File: src/rtl/avaliador_jogada.sv
// rtl/avaliador_jogada.sv - note/timing judge for the piano game, one evaluation per iniciar.
// Optional chord capture window is compiled in with `define ACORDE_EN.
module avaliador_jogada #(
    parameter int NUM_KEYS      = 13,
    parameter int DUR_W         = 8,
    parameter int TOL_TICKS     = 2,
    parameter int TIMEOUT_TICKS = 32,
    parameter int MAX_ERROS     = 3,
    parameter int CHORD_WIN     = 2
) (
    input  logic                             clock,
    input  logic                             reset,
    input  logic                             iniciar,
    input  logic [NUM_KEYS-1:0]              nota_esperada,
    input  logic [DUR_W-1:0]                 duracao_esp,
    input  logic                             tick,
    input  logic [NUM_KEYS-1:0]              botoes,
    input  logic                             zera_erros,
    output logic                             pronto,
    output logic                             nota_correta,
    output logic                             tempo_correto,
    output logic                             tempo_baixo,
    output logic                             tempo_alto,
    output logic                             timeout,
    output logic [$clog2(MAX_ERROS+1)-1:0]   erros,
    output logic                             perdeu,
    output logic [2:0]                       db_estado
);

    localparam int ERR_W  = $clog2(MAX_ERROS + 1);
    localparam int WAIT_W = $clog2(TIMEOUT_TICKS + 1);
    localparam logic [DUR_W-1:0]        HOLD_MAX = {DUR_W{1'b1}};
    localparam logic signed [DUR_W:0]   TOL_S    = (DUR_W + 1)'(TOL_TICKS);

    typedef enum logic [2:0] {
        OCIOSO    = 3'd0,
        ESPERA    = 3'd1,
        SEGURA    = 3'd2,
        AVALIA    = 3'd3,
        RESULTADO = 3'd4
    } estado_t;

    estado_t             estado_q, estado_d;
    logic [WAIT_W-1:0]   espera_cnt_q, espera_cnt_d;
    logic [DUR_W-1:0]    hold_q, hold_d;
    logic [NUM_KEYS-1:0] mask_tocada_q, mask_tocada_d;
    logic                nota_errada_q, nota_errada_d;
    logic                pronto_q, pronto_d;
    logic                nota_correta_q, nota_correta_d;
    logic                tempo_correto_q, tempo_correto_d;
    logic                tempo_baixo_q, tempo_baixo_d;
    logic                tempo_alto_q, tempo_alto_d;
    logic                timeout_q, timeout_d;
    logic [ERR_W-1:0]    erros_q, erros_d;
    logic                perdeu_q, perdeu_d;
`ifdef ACORDE_EN
    localparam int CW_W = $clog2(CHORD_WIN + 1) < 1 ? 1 : $clog2(CHORD_WIN + 1);
    logic [CW_W-1:0]     acorde_cnt_q, acorde_cnt_d;
`endif

    logic signed [DUR_W:0] diff;
    logic [NUM_KEYS-1:0]   novas;
    logic                  errada_final;
    logic                  baixo_c, alto_c;
    logic                  falha;

    always_comb begin
        // Hold minus expected: one extra bit keeps both signs representable.
        diff    = $signed({1'b0, hold_q}) - $signed({1'b0, duracao_esp});
        baixo_c = diff < -TOL_S;
        alto_c  = diff > TOL_S;
        novas   = botoes & ~mask_tocada_q;
        falha   = !nota_correta_q || !tempo_correto_q;
`ifdef ACORDE_EN
        errada_final = nota_errada_q;
`else
        errada_final = nota_errada_q ||
                       (|(mask_tocada_q & (mask_tocada_q - NUM_KEYS'(1))));
`endif

        estado_d        = estado_q;
        espera_cnt_d    = espera_cnt_q;
        hold_d          = hold_q;
        mask_tocada_d   = mask_tocada_q;
        nota_errada_d   = nota_errada_q;
        pronto_d        = 1'b0;
        nota_correta_d  = nota_correta_q;
        tempo_correto_d = tempo_correto_q;
        tempo_baixo_d   = tempo_baixo_q;
        tempo_alto_d    = tempo_alto_q;
        timeout_d       = timeout_q;
        erros_d         = erros_q;
        perdeu_d        = perdeu_q;
`ifdef ACORDE_EN
        acorde_cnt_d    = acorde_cnt_q;
`endif

        case (estado_q)
            OCIOSO: begin
                if (iniciar && !perdeu_q) begin
                    estado_d        = ESPERA;
                    espera_cnt_d    = '0;
                    hold_d          = '0;
                    mask_tocada_d   = '0;
                    nota_errada_d   = 1'b0;
                    nota_correta_d  = 1'b0;
                    tempo_correto_d = 1'b0;
                    tempo_baixo_d   = 1'b0;
                    tempo_alto_d    = 1'b0;
                    timeout_d       = 1'b0;
`ifdef ACORDE_EN
                    acorde_cnt_d    = '0;
`endif
                end
            end
            ESPERA: begin
                if (botoes != '0) begin
                    estado_d      = SEGURA;
                    mask_tocada_d = botoes;
                    hold_d        = '0;
                end else if (tick) begin
                    if (espera_cnt_q == WAIT_W'(TIMEOUT_TICKS - 1)) begin
                        estado_d  = AVALIA;
                        timeout_d = 1'b1;
                    end else begin
                        espera_cnt_d = espera_cnt_q + WAIT_W'(1);
                    end
                end
            end
            SEGURA: begin
                // The release cycle still counts its tick.
                if (tick && hold_q != HOLD_MAX)
                    hold_d = hold_q + DUR_W'(1);
`ifdef ACORDE_EN
                if (acorde_cnt_q < CW_W'(CHORD_WIN)) begin
                    mask_tocada_d = mask_tocada_q | botoes;
                    if (tick)
                        acorde_cnt_d = acorde_cnt_q + CW_W'(1);
                end else if (novas != '0) begin
                    nota_errada_d = 1'b1;
                end
`else
                if (novas != '0)
                    nota_errada_d = 1'b1;
`endif
                if (botoes == '0)
                    estado_d = AVALIA;
            end
            AVALIA: begin
                estado_d = RESULTADO;
                pronto_d = 1'b1;
                if (timeout_q) begin
                    nota_correta_d  = 1'b0;
                    tempo_correto_d = 1'b0;
                    tempo_baixo_d   = 1'b0;
                    tempo_alto_d    = 1'b0;
                end else begin
                    nota_correta_d  = !errada_final && (mask_tocada_q == nota_esperada);
                    tempo_baixo_d   = baixo_c;
                    tempo_alto_d    = alto_c;
                    tempo_correto_d = !baixo_c && !alto_c;
                end
            end
            RESULTADO: begin
                estado_d = OCIOSO;
                if (falha) begin
                    if (erros_q != ERR_W'(MAX_ERROS))
                        erros_d = erros_q + ERR_W'(1);
                    perdeu_d = (erros_d == ERR_W'(MAX_ERROS));
                end
            end
            default: estado_d = OCIOSO;
        endcase

        if (zera_erros) begin
            erros_d  = '0;
            perdeu_d = 1'b0;
        end
    end

    always_ff @(posedge clock or posedge reset) begin
        if (reset) begin
            estado_q        <= OCIOSO;
            espera_cnt_q    <= '0;
            hold_q          <= '0;
            mask_tocada_q   <= '0;
            nota_errada_q   <= 1'b0;
            pronto_q        <= 1'b0;
            nota_correta_q  <= 1'b0;
            tempo_correto_q <= 1'b0;
            tempo_baixo_q   <= 1'b0;
            tempo_alto_q    <= 1'b0;
            timeout_q       <= 1'b0;
            erros_q         <= '0;
            perdeu_q        <= 1'b0;
`ifdef ACORDE_EN
            acorde_cnt_q    <= '0;
`endif
        end else begin
            estado_q        <= estado_d;
            espera_cnt_q    <= espera_cnt_d;
            hold_q          <= hold_d;
            mask_tocada_q   <= mask_tocada_d;
            nota_errada_q   <= nota_errada_d;
            pronto_q        <= pronto_d;
            nota_correta_q  <= nota_correta_d;
            tempo_correto_q <= tempo_correto_d;
            tempo_baixo_q   <= tempo_baixo_d;
            tempo_alto_q    <= tempo_alto_d;
            timeout_q       <= timeout_d;
            erros_q         <= erros_d;
            perdeu_q        <= perdeu_d;
`ifdef ACORDE_EN
            acorde_cnt_q    <= acorde_cnt_d;
`endif
        end
    end

    assign pronto        = pronto_q;
    assign nota_correta  = nota_correta_q;
    assign tempo_correto = tempo_correto_q;
    assign tempo_baixo   = tempo_baixo_q;
    assign tempo_alto    = tempo_alto_q;
    assign timeout       = timeout_q;
    assign erros         = erros_q;
    assign perdeu        = perdeu_q;
    assign db_estado     = estado_q;

endmodule

File: config.mk
export PLATFORM = asap7
export DESIGN_NAME = avaliador_jogada
export DESIGN_NICKNAME = d
export VERILOG_FILES = /design/src/rtl/avaliador_jogada.sv
export SDC_FILE = /design/constraint.sdc
export NUM_CORES = 1
export LEC_CHECK = 0
export BUFFER_PORTS_ARGS = -buffer_cell BUFx4_ASAP7_75t_R
export CORE_MARGIN = 1
export CORE_UTILIZATION = 55
export CORNER = TC
export CTS_CLUSTER_DIAMETER = 15
export CTS_CLUSTER_SIZE = 10
export DETAILED_ROUTE_END_ITERATION = 8
export GPL_TIMING_DRIVEN = 0
export PLACE_DENSITY_LB_ADDON = 0.1
export SLEW_MARGIN = 20
export SYNTH_ARGS = -nofsm -noshare
export SYNTH_HDL_FRONTEND = slang
export SYNTH_SLANG_ARGS = --single-unit
File: constraint.sdc
# times in ps, capacitances in fF
create_clock -name clock -period 445 [get_ports clock]
set_input_delay 89 -clock clock [delete_from_list [all_inputs] [get_ports clock]]
set_output_delay 89 -clock clock [all_outputs]
set_load 1 [all_outputs]
Word-level counts from Yosys, hierarchy flattened
Index checks and enable logic that the tools add are counted.
W data, S select, Z words.

word-level totals
  logic and storage cells = 117
  bits in registers = 40
  bits of input ports = 39
  output and inout port bits = 12

operators by class
  add/sub/neg operators = 5
  multiplexer cells = 43
  equal/unequal tests = 20
  bitwise gates (word level) = 3
  order comparisons = 2
  reductions and logical operators = 31

operator list
  cell                     number
  $and A13 B13 Y13         2
  $mux W13                 2
  $pmux W13 S2             1
  $reduce_bool A13 Y1      2
  $mux W6                  4
  $mux W8                  3
  $pmux W8 S3              1
  $ne A2 B2 Y1 const B     10
  $mux W3                  5
  $eq A13 B13 Y1           1
  $logic_not A13 Y1        1
  $mux W1                  13
  $not A13 Y13             1
  $reduce_or A13 Y1        1
  $sub A13 B1 Y13 const B  1
  $mux W2                  6
  $pmux W1 S2              6
  $pmux W3 S4              1
  $pmux W6 S2              1
  $reduce_and A5 Y1        2
  $reduce_bool A2 Y1       5
  $gt A9 B3 Y1 const B     1
  $lt A9 B2 Y1 const B     1
  $sub A8 B8 Y9            1
  18 further kinds         32

Depth between registers and ports, before layout
  word-level depth = 8
  gate-level depth with buffers = 10
  depth with buffers taken out = 9

Worst setup path after synthesis
No wires, ideal clock.

  kind = input to register
  start = input port duracao_esp[0]
  end = register tempo_baixo_q, in the netlist tempo_baixo
  buffers on the path = 0
  setup time = 8.7 ps
  slack = 93.2 ps
  stages on the path = 9
  arrival time = 343.1 ps
  required time = 436.3 ps
  cell sequence = AND2x2 FAx1 INVx1 AO21x1 AO22x2 OA222x2 OR4x1 OR3x1 AO32x1

between the ends
  cells in the longest elaborated chain, start to end = 4

RTL lines
  item                  RTL line  RTL
  from (decl)           15        input logic [DUR_W-1:0] duracao_esp,
  $sub A8 B8 Y9         69        diff = $signed({1'b0, hold_q}) - $signed({1'b0, duracao_esp});
  $lt A9 B2 Y1          70        baixo_c = diff < -TOL_S;
  $mux W1               152       if (timeout_q) begin
  $pmux W1 S2           98        case (estado_q)
  to (signal assigned)  208       tempo_baixo_q <= tempo_baixo_d;
  to (decl)             51        logic tempo_baixo_q, tempo_baixo_d;

No other way between the ends.
A chain may end at the register's enable or synchronous reset.

Worst setup path after layout
  start = register hold_q[0]
  end = register tempo_correto_q, in the netlist tempo_correto

between the ends
  cells in the longest elaborated chain, start to end = 6
  elaborated cells between the ends (all ways) = 8
  classes of those cells = add/sub: 1; order compare: 2; mux: 2; reduce/logical: 3

RTL lines
  item                                                 RTL line  RTL
  from (decl)                                          45        logic [DUR_W-1:0] hold_q, hold_d;
  from (signal assigned)                               202       hold_q <= hold_d;
  $sub A8 B8 Y9 *                                      69
  $lt A9 B2 Y1 / $gt A9 B3 Y1 (equally long branches)  70, 71
  $logic_not A1 Y1                                     161       tempo_correto_d = !baixo_c && !alto_c;
  $logic_and A1 B1 Y1 *                                161
  $mux W1 *                                            152
  $pmux W1 S2 *                                        98
  to (signal assigned)                                 207       tempo_correto_q <= tempo_correto_d;
  to (decl)                                            50        logic tempo_correto_q, tempo_correto_d;

Mark *: on every way between the ends. The rest lies on a longest branch, timed or not.

==> run_summary.xml <==
<?xml version="1.0" encoding="UTF-8"?>
<metrics>
  <group name="cts">
    <metric name="cts_htree_levels" unit="">2</metric>
    <metric name="post_cts_hold_buffer_count" unit="">0</metric>
    <metric name="clkSinkCount" unit="">40</metric>
    <metric name="later_pin_clock_latency_in_the_skew_report" unit="ps">54</metric>
    <metric name="clkTransAtPathRegs" unit="ps">36</metric>
    <metric name="cts_max_path_buffers" unit="">2</metric>
    <metric name="cts_resized" unit="">0</metric>
    <metric name="clock_tree_from_tritoncts" unit="">done</metric>
    <metric name="clock_tree.root_cell" unit="">BUFx2</metric>
    <metric name="postCtsSetupRepairBufs" unit="">0</metric>
    <metric name="cts_made_buffers" unit="">5</metric>
  </group>
  <group name="sta">
    <metric name="worst_slew_margin_rel" unit="%">75.9</metric>
    <metric name="fin_crit" unit="ps">371</metric>
    <metric name="grt_setup_unrepaired" unit="">no</metric>
    <metric name="timing_worst_slew_pin_value" unit="ps">77.1</metric>
    <metric name="hold_fails_final_rpt" unit="">0</metric>
    <metric name="hold_slack" unit="ps">34.5</metric>
    <metric name="fmaxAchievable" unit="GHz">2.70</metric>
    <metric name="fin_worst_skew" unit="ps">6.58</metric>
    <metric name="setup_viol_count_final" unit="">0</metric>
    <metric name="pins_over_their_slew_limit" unit="">0</metric>
    <metric name="fin_tns_setup" unit="ps">0</metric>
    <metric name="period_share" unit="%">83.4</metric>
  </group>
  <group name="final_layout">
    <metric name="n_fill_cell" unit="">391</metric>
    <metric name="final_layout_size_suffix_gt1_share" unit="%">37.7</metric>
    <metric name="antenna-diode-count" unit="">0</metric>
    <metric name="final_cell_mix" unit="">BUFx4 (50), INVx1 (42), DFFASRHQNx1 (40), TIEHIx1 (40), AO22x1 (18)</metric>
    <metric name="area_growth" unit="%">24.2</metric>
    <metric name="layout_commonest_cell" unit="">BUFx4</metric>
    <metric name="nets" unit="">426</metric>
    <metric name="design_area" unit="µm²">50.4</metric>
    <metric name="layout.cells.non_filler" unit="">449</metric>
  </group>
  <group name="setup_path">
    <metric name="worst_setup_path_startpoint" unit="">hold_q[0]</metric>
    <metric name="max_stage_delay" unit="ps">68</metric>
    <metric name="cp_common_cell" unit="">AND4x1</metric>
    <metric name="crit_type" unit="">reg2reg</metric>
    <metric name="setup.worst_path.start_class" unit="">flop</metric>
    <metric name="cp_max_fo" unit="">9</metric>
    <metric name="worst_setup_ep_type" unit="">flop</metric>
    <metric name="rr_endpoint" unit="">tempo_correto</metric>
    <metric name="timing.critical_path.buf_inv" unit="">2</metric>
    <metric name="critical-path-top-delay-family" unit="">simple AND/OR/NAND/NOR gates</metric>
    <metric name="worst-r2r-cell-count" unit="">10</metric>
    <metric name="worstReg2RegStart" unit="">hold_q[0]</metric>
    <metric name="internal_reg_to_reg_setup_slack" unit="ps">74</metric>
    <metric name="critical_path.cell_chain" unit="">BUFx6f &gt; AND2x2 &gt; FAx1 &gt; INVx1 &gt; AO21x1 &gt; AO22x2 &gt; XOR2x2 &gt; AND4x1 &gt; AND4x1 &gt; AO221x1</metric>
    <metric name="timing.critical_path.required" unit="ps">482</metric>
    <metric name="cpMaxStageDelayCell" unit="">DFFASRHQNx1</metric>
    <metric name="arrival" unit="ps">408</metric>
  </group>
  <group name="status">
    <metric name="outcome" unit="">complete, no violations</metric>
  </group>
  <group name="grt">
    <metric name="track_usage" unit="%">8.84</metric>
    <metric name="first_pass_grt_wire_length" unit="µm">1280</metric>
    <metric name="grt-ovfl-total" unit="">0</metric>
    <metric name="grt_pass1_vias" unit="">2865</metric>
    <metric name="grt_start_max_net_pins" unit="">26</metric>
  </group>
  <group name="power_and_ir_drop">
    <metric name="vdd.ir_drop.worst" unit="mV">2.83</metric>
    <metric name="netSwitchingFraction" unit="%">40.8</metric>
    <metric name="pwr-share-comb" unit="%">53.4</metric>
    <metric name="p_seq_share" unit="%">32.7</metric>
    <metric name="power_leakage" unit="nW">37.8</metric>
    <metric name="cellPowerDensity" unit="nW/µm²">8360</metric>
    <metric name="p_int" unit="mW">0.249</metric>
    <metric name="share_clk_of_total_power" unit="%">13.9</metric>
    <metric name="netSwitchingPower" unit="mW">0.172</metric>
  </group>
  <group name="synthesis">
    <metric name="synth_async_sr_flop_share" unit="%">100</metric>
    <metric name="mappedNetlistArea" unit="µm²">40.6</metric>
    <metric name="yosys_register_bits" unit="">40</metric>
    <metric name="synth.lib_cells_used.distinct" unit="">46</metric>
    <metric name="post_synth_inst_count" unit="">288</metric>
    <metric name="synth_ff_type" unit="">DFFASRHQNx1</metric>
    <metric name="synth_sequential_area_ratio" unit="%">37.4</metric>
    <metric name="synthesis.area_per_instance" unit="µm²">0.141</metric>
    <metric name="ys_warn_count" unit="">1</metric>
  </group>
  <group name="drt">
    <metric name="drt_iter0_markers" unit="">32</metric>
    <metric name="drtPass1Iterations" unit="">3</metric>
    <metric name="post-route-drc-count" unit="">0</metric>
    <metric name="final_wirelength" unit="µm">791</metric>
    <metric name="vias" unit="">3067</metric>
    <metric name="detail_route.wl_per_cell" unit="µm">1.76</metric>
    <metric name="detail_route.vias_per_cell" unit="">6.83</metric>
    <metric name="final_antenna_net_count" unit="">0</metric>
  </group>
  <group name="floorplanning">
    <metric name="die_height" unit="µm">10.6</metric>
    <metric name="start_util" unit="%">56.8</metric>
    <metric name="die_x" unit="µm">10.6</metric>
    <metric name="pin_count" unit="">51</metric>
    <metric name="dieArea" unit="µm²">112</metric>
    <metric name="core_area" unit="µm²">71.4</metric>
    <metric name="num_rows" unit="">31</metric>
  </group>
  <group name="placed_design">
    <metric name="gp_congestion" unit="">0.577</metric>
    <metric name="io_buffer_count" unit="">50</metric>
    <metric name="placed_area" unit="µm²">49.7</metric>
    <metric name="hpwl" unit="µm">634</metric>
    <metric name="placed_cells_incl_taps" unit="">441</metric>
  </group>
  <group name="hold_path">
    <metric name="min_path_type" unit="">in2async</metric>
  </group>
  <group name="run">
    <metric name="drv_cap" unit="">0</metric>
  </group>
</metrics>
[cell families (layout without fill, tap and decap cells)]
family                     count (synthesis)  in the layout  share of synthesized area, %
DFF                                       40             40                          37.4
buffers and inverters                     56            116                          8.05
AOI/OAI and AO/OA                         81             81                          24.2
other                                      1             40                         0.108
adders and majority gates                  3              3                          1.15
and+or+nand+nor                           85             85                          20.3
xor gates and xnor gates                  22             22                          8.80
[power by group through the flow]
stage | Clock (mW) | Sequential [mW] | Combinational [mW]
floorplan | 0 | 0.135 | 0.183
global placement | 0 | 0.139 | 0.220
detailed placement | 0 | 0.140 | 0.224
CTS | 0.0593 | 0.137 | 0.225
global route | 0.0624 | 0.139 | 0.235
finish | 0.0585 | 0.138 | 0.225
[registers in the layout (all words and copies together) (netlist names)]
register / cells
db_estado: 3
erros: 2
espera_cnt_q: 6
hold_q: 8
mask_tocada_q: 13
nota_correta: 1
nota_errada_q: 1
perdeu: 1
pronto: 1
tempo_alto: 1
tempo_baixo: 1
tempo_correto: 1
timeout: 1
[cell usage after synthesis, types with 5 or more instances]
cell type	n	area, µm²
NOR2x1	8	0.700
AND2x2	12	1.05
OA211x2	11	1.28
XOR2x2	11	1.76
OAI21x1	5	0.583
OR2x2	7	0.612
INVx1	43	1.88
AO22x1	18	2.36
DFFASRHQNx1	40	15.2
AND3x1	10	0.875
XNOR2x2	8	1.28
AND4x1	13	1.33
NAND2x1	11	0.962
AO21x1	14	1.22
OA21x2	10	1.02
OR4x1	9	0.919
[metal layers]
layer	wire length (µm)	global-route usage, %
M2	304	20.8
M3	389	17.9
M4	72	2.36
M5	24	2.00
M6	0	0
M7	0	0
[worst register-to-register path, stage by stage (launching register included)]
cell         delay, ps
DFFASRHQNx1         68
BUFx6f              27
AND2x2              24
FAx1                28
INVx1               20
AO21x1              30
AO22x2              32
XOR2x2              35
AND4x1              38
AND4x1              34
AO221x1             21
[worst max-delay path by stage]
stage | cells past startpoint | endpoint
floorplan | 9 | tempo_baixo
global placement | 10 | tempo_correto
detailed placement | 10 | tempo_correto
CTS | 10 | tempo_correto
global route | 10 | tempo_correto
finish | 10 | tempo_correto
[per-stage QoR]
stage	power [mW]	worst slack, ps	utilization (%)
floorplan	0.317	93.2	-
global placement	0.359	55.9	68.9
detailed placement	0.364	51.8	69.6
CTS	0.421	72.9	70.6
global route	0.437	62.6	70.6
finish	0.421	74.1	70.6
[layout make-up]
type | instances | area [µm²] | area share [%]
buffer | 12 | 1.33 | 2.63
clock buffer | 7 | 0.642 | 1.27
clock inverter | 1 | 0.0729 | 0.145
inverter | 44 | 1.95 | 3.88
multi-input combinational | 191 | 22.1 | 43.9
sequential | 40 | 15.2 | 30.1
tap | 62 | 1.81 | 3.59
tie | 40 | 1.75 | 3.47
timing repair buffer | 52 | 5.57 | 11.1
Note: power is estimated with default switching activity, not from simulation.
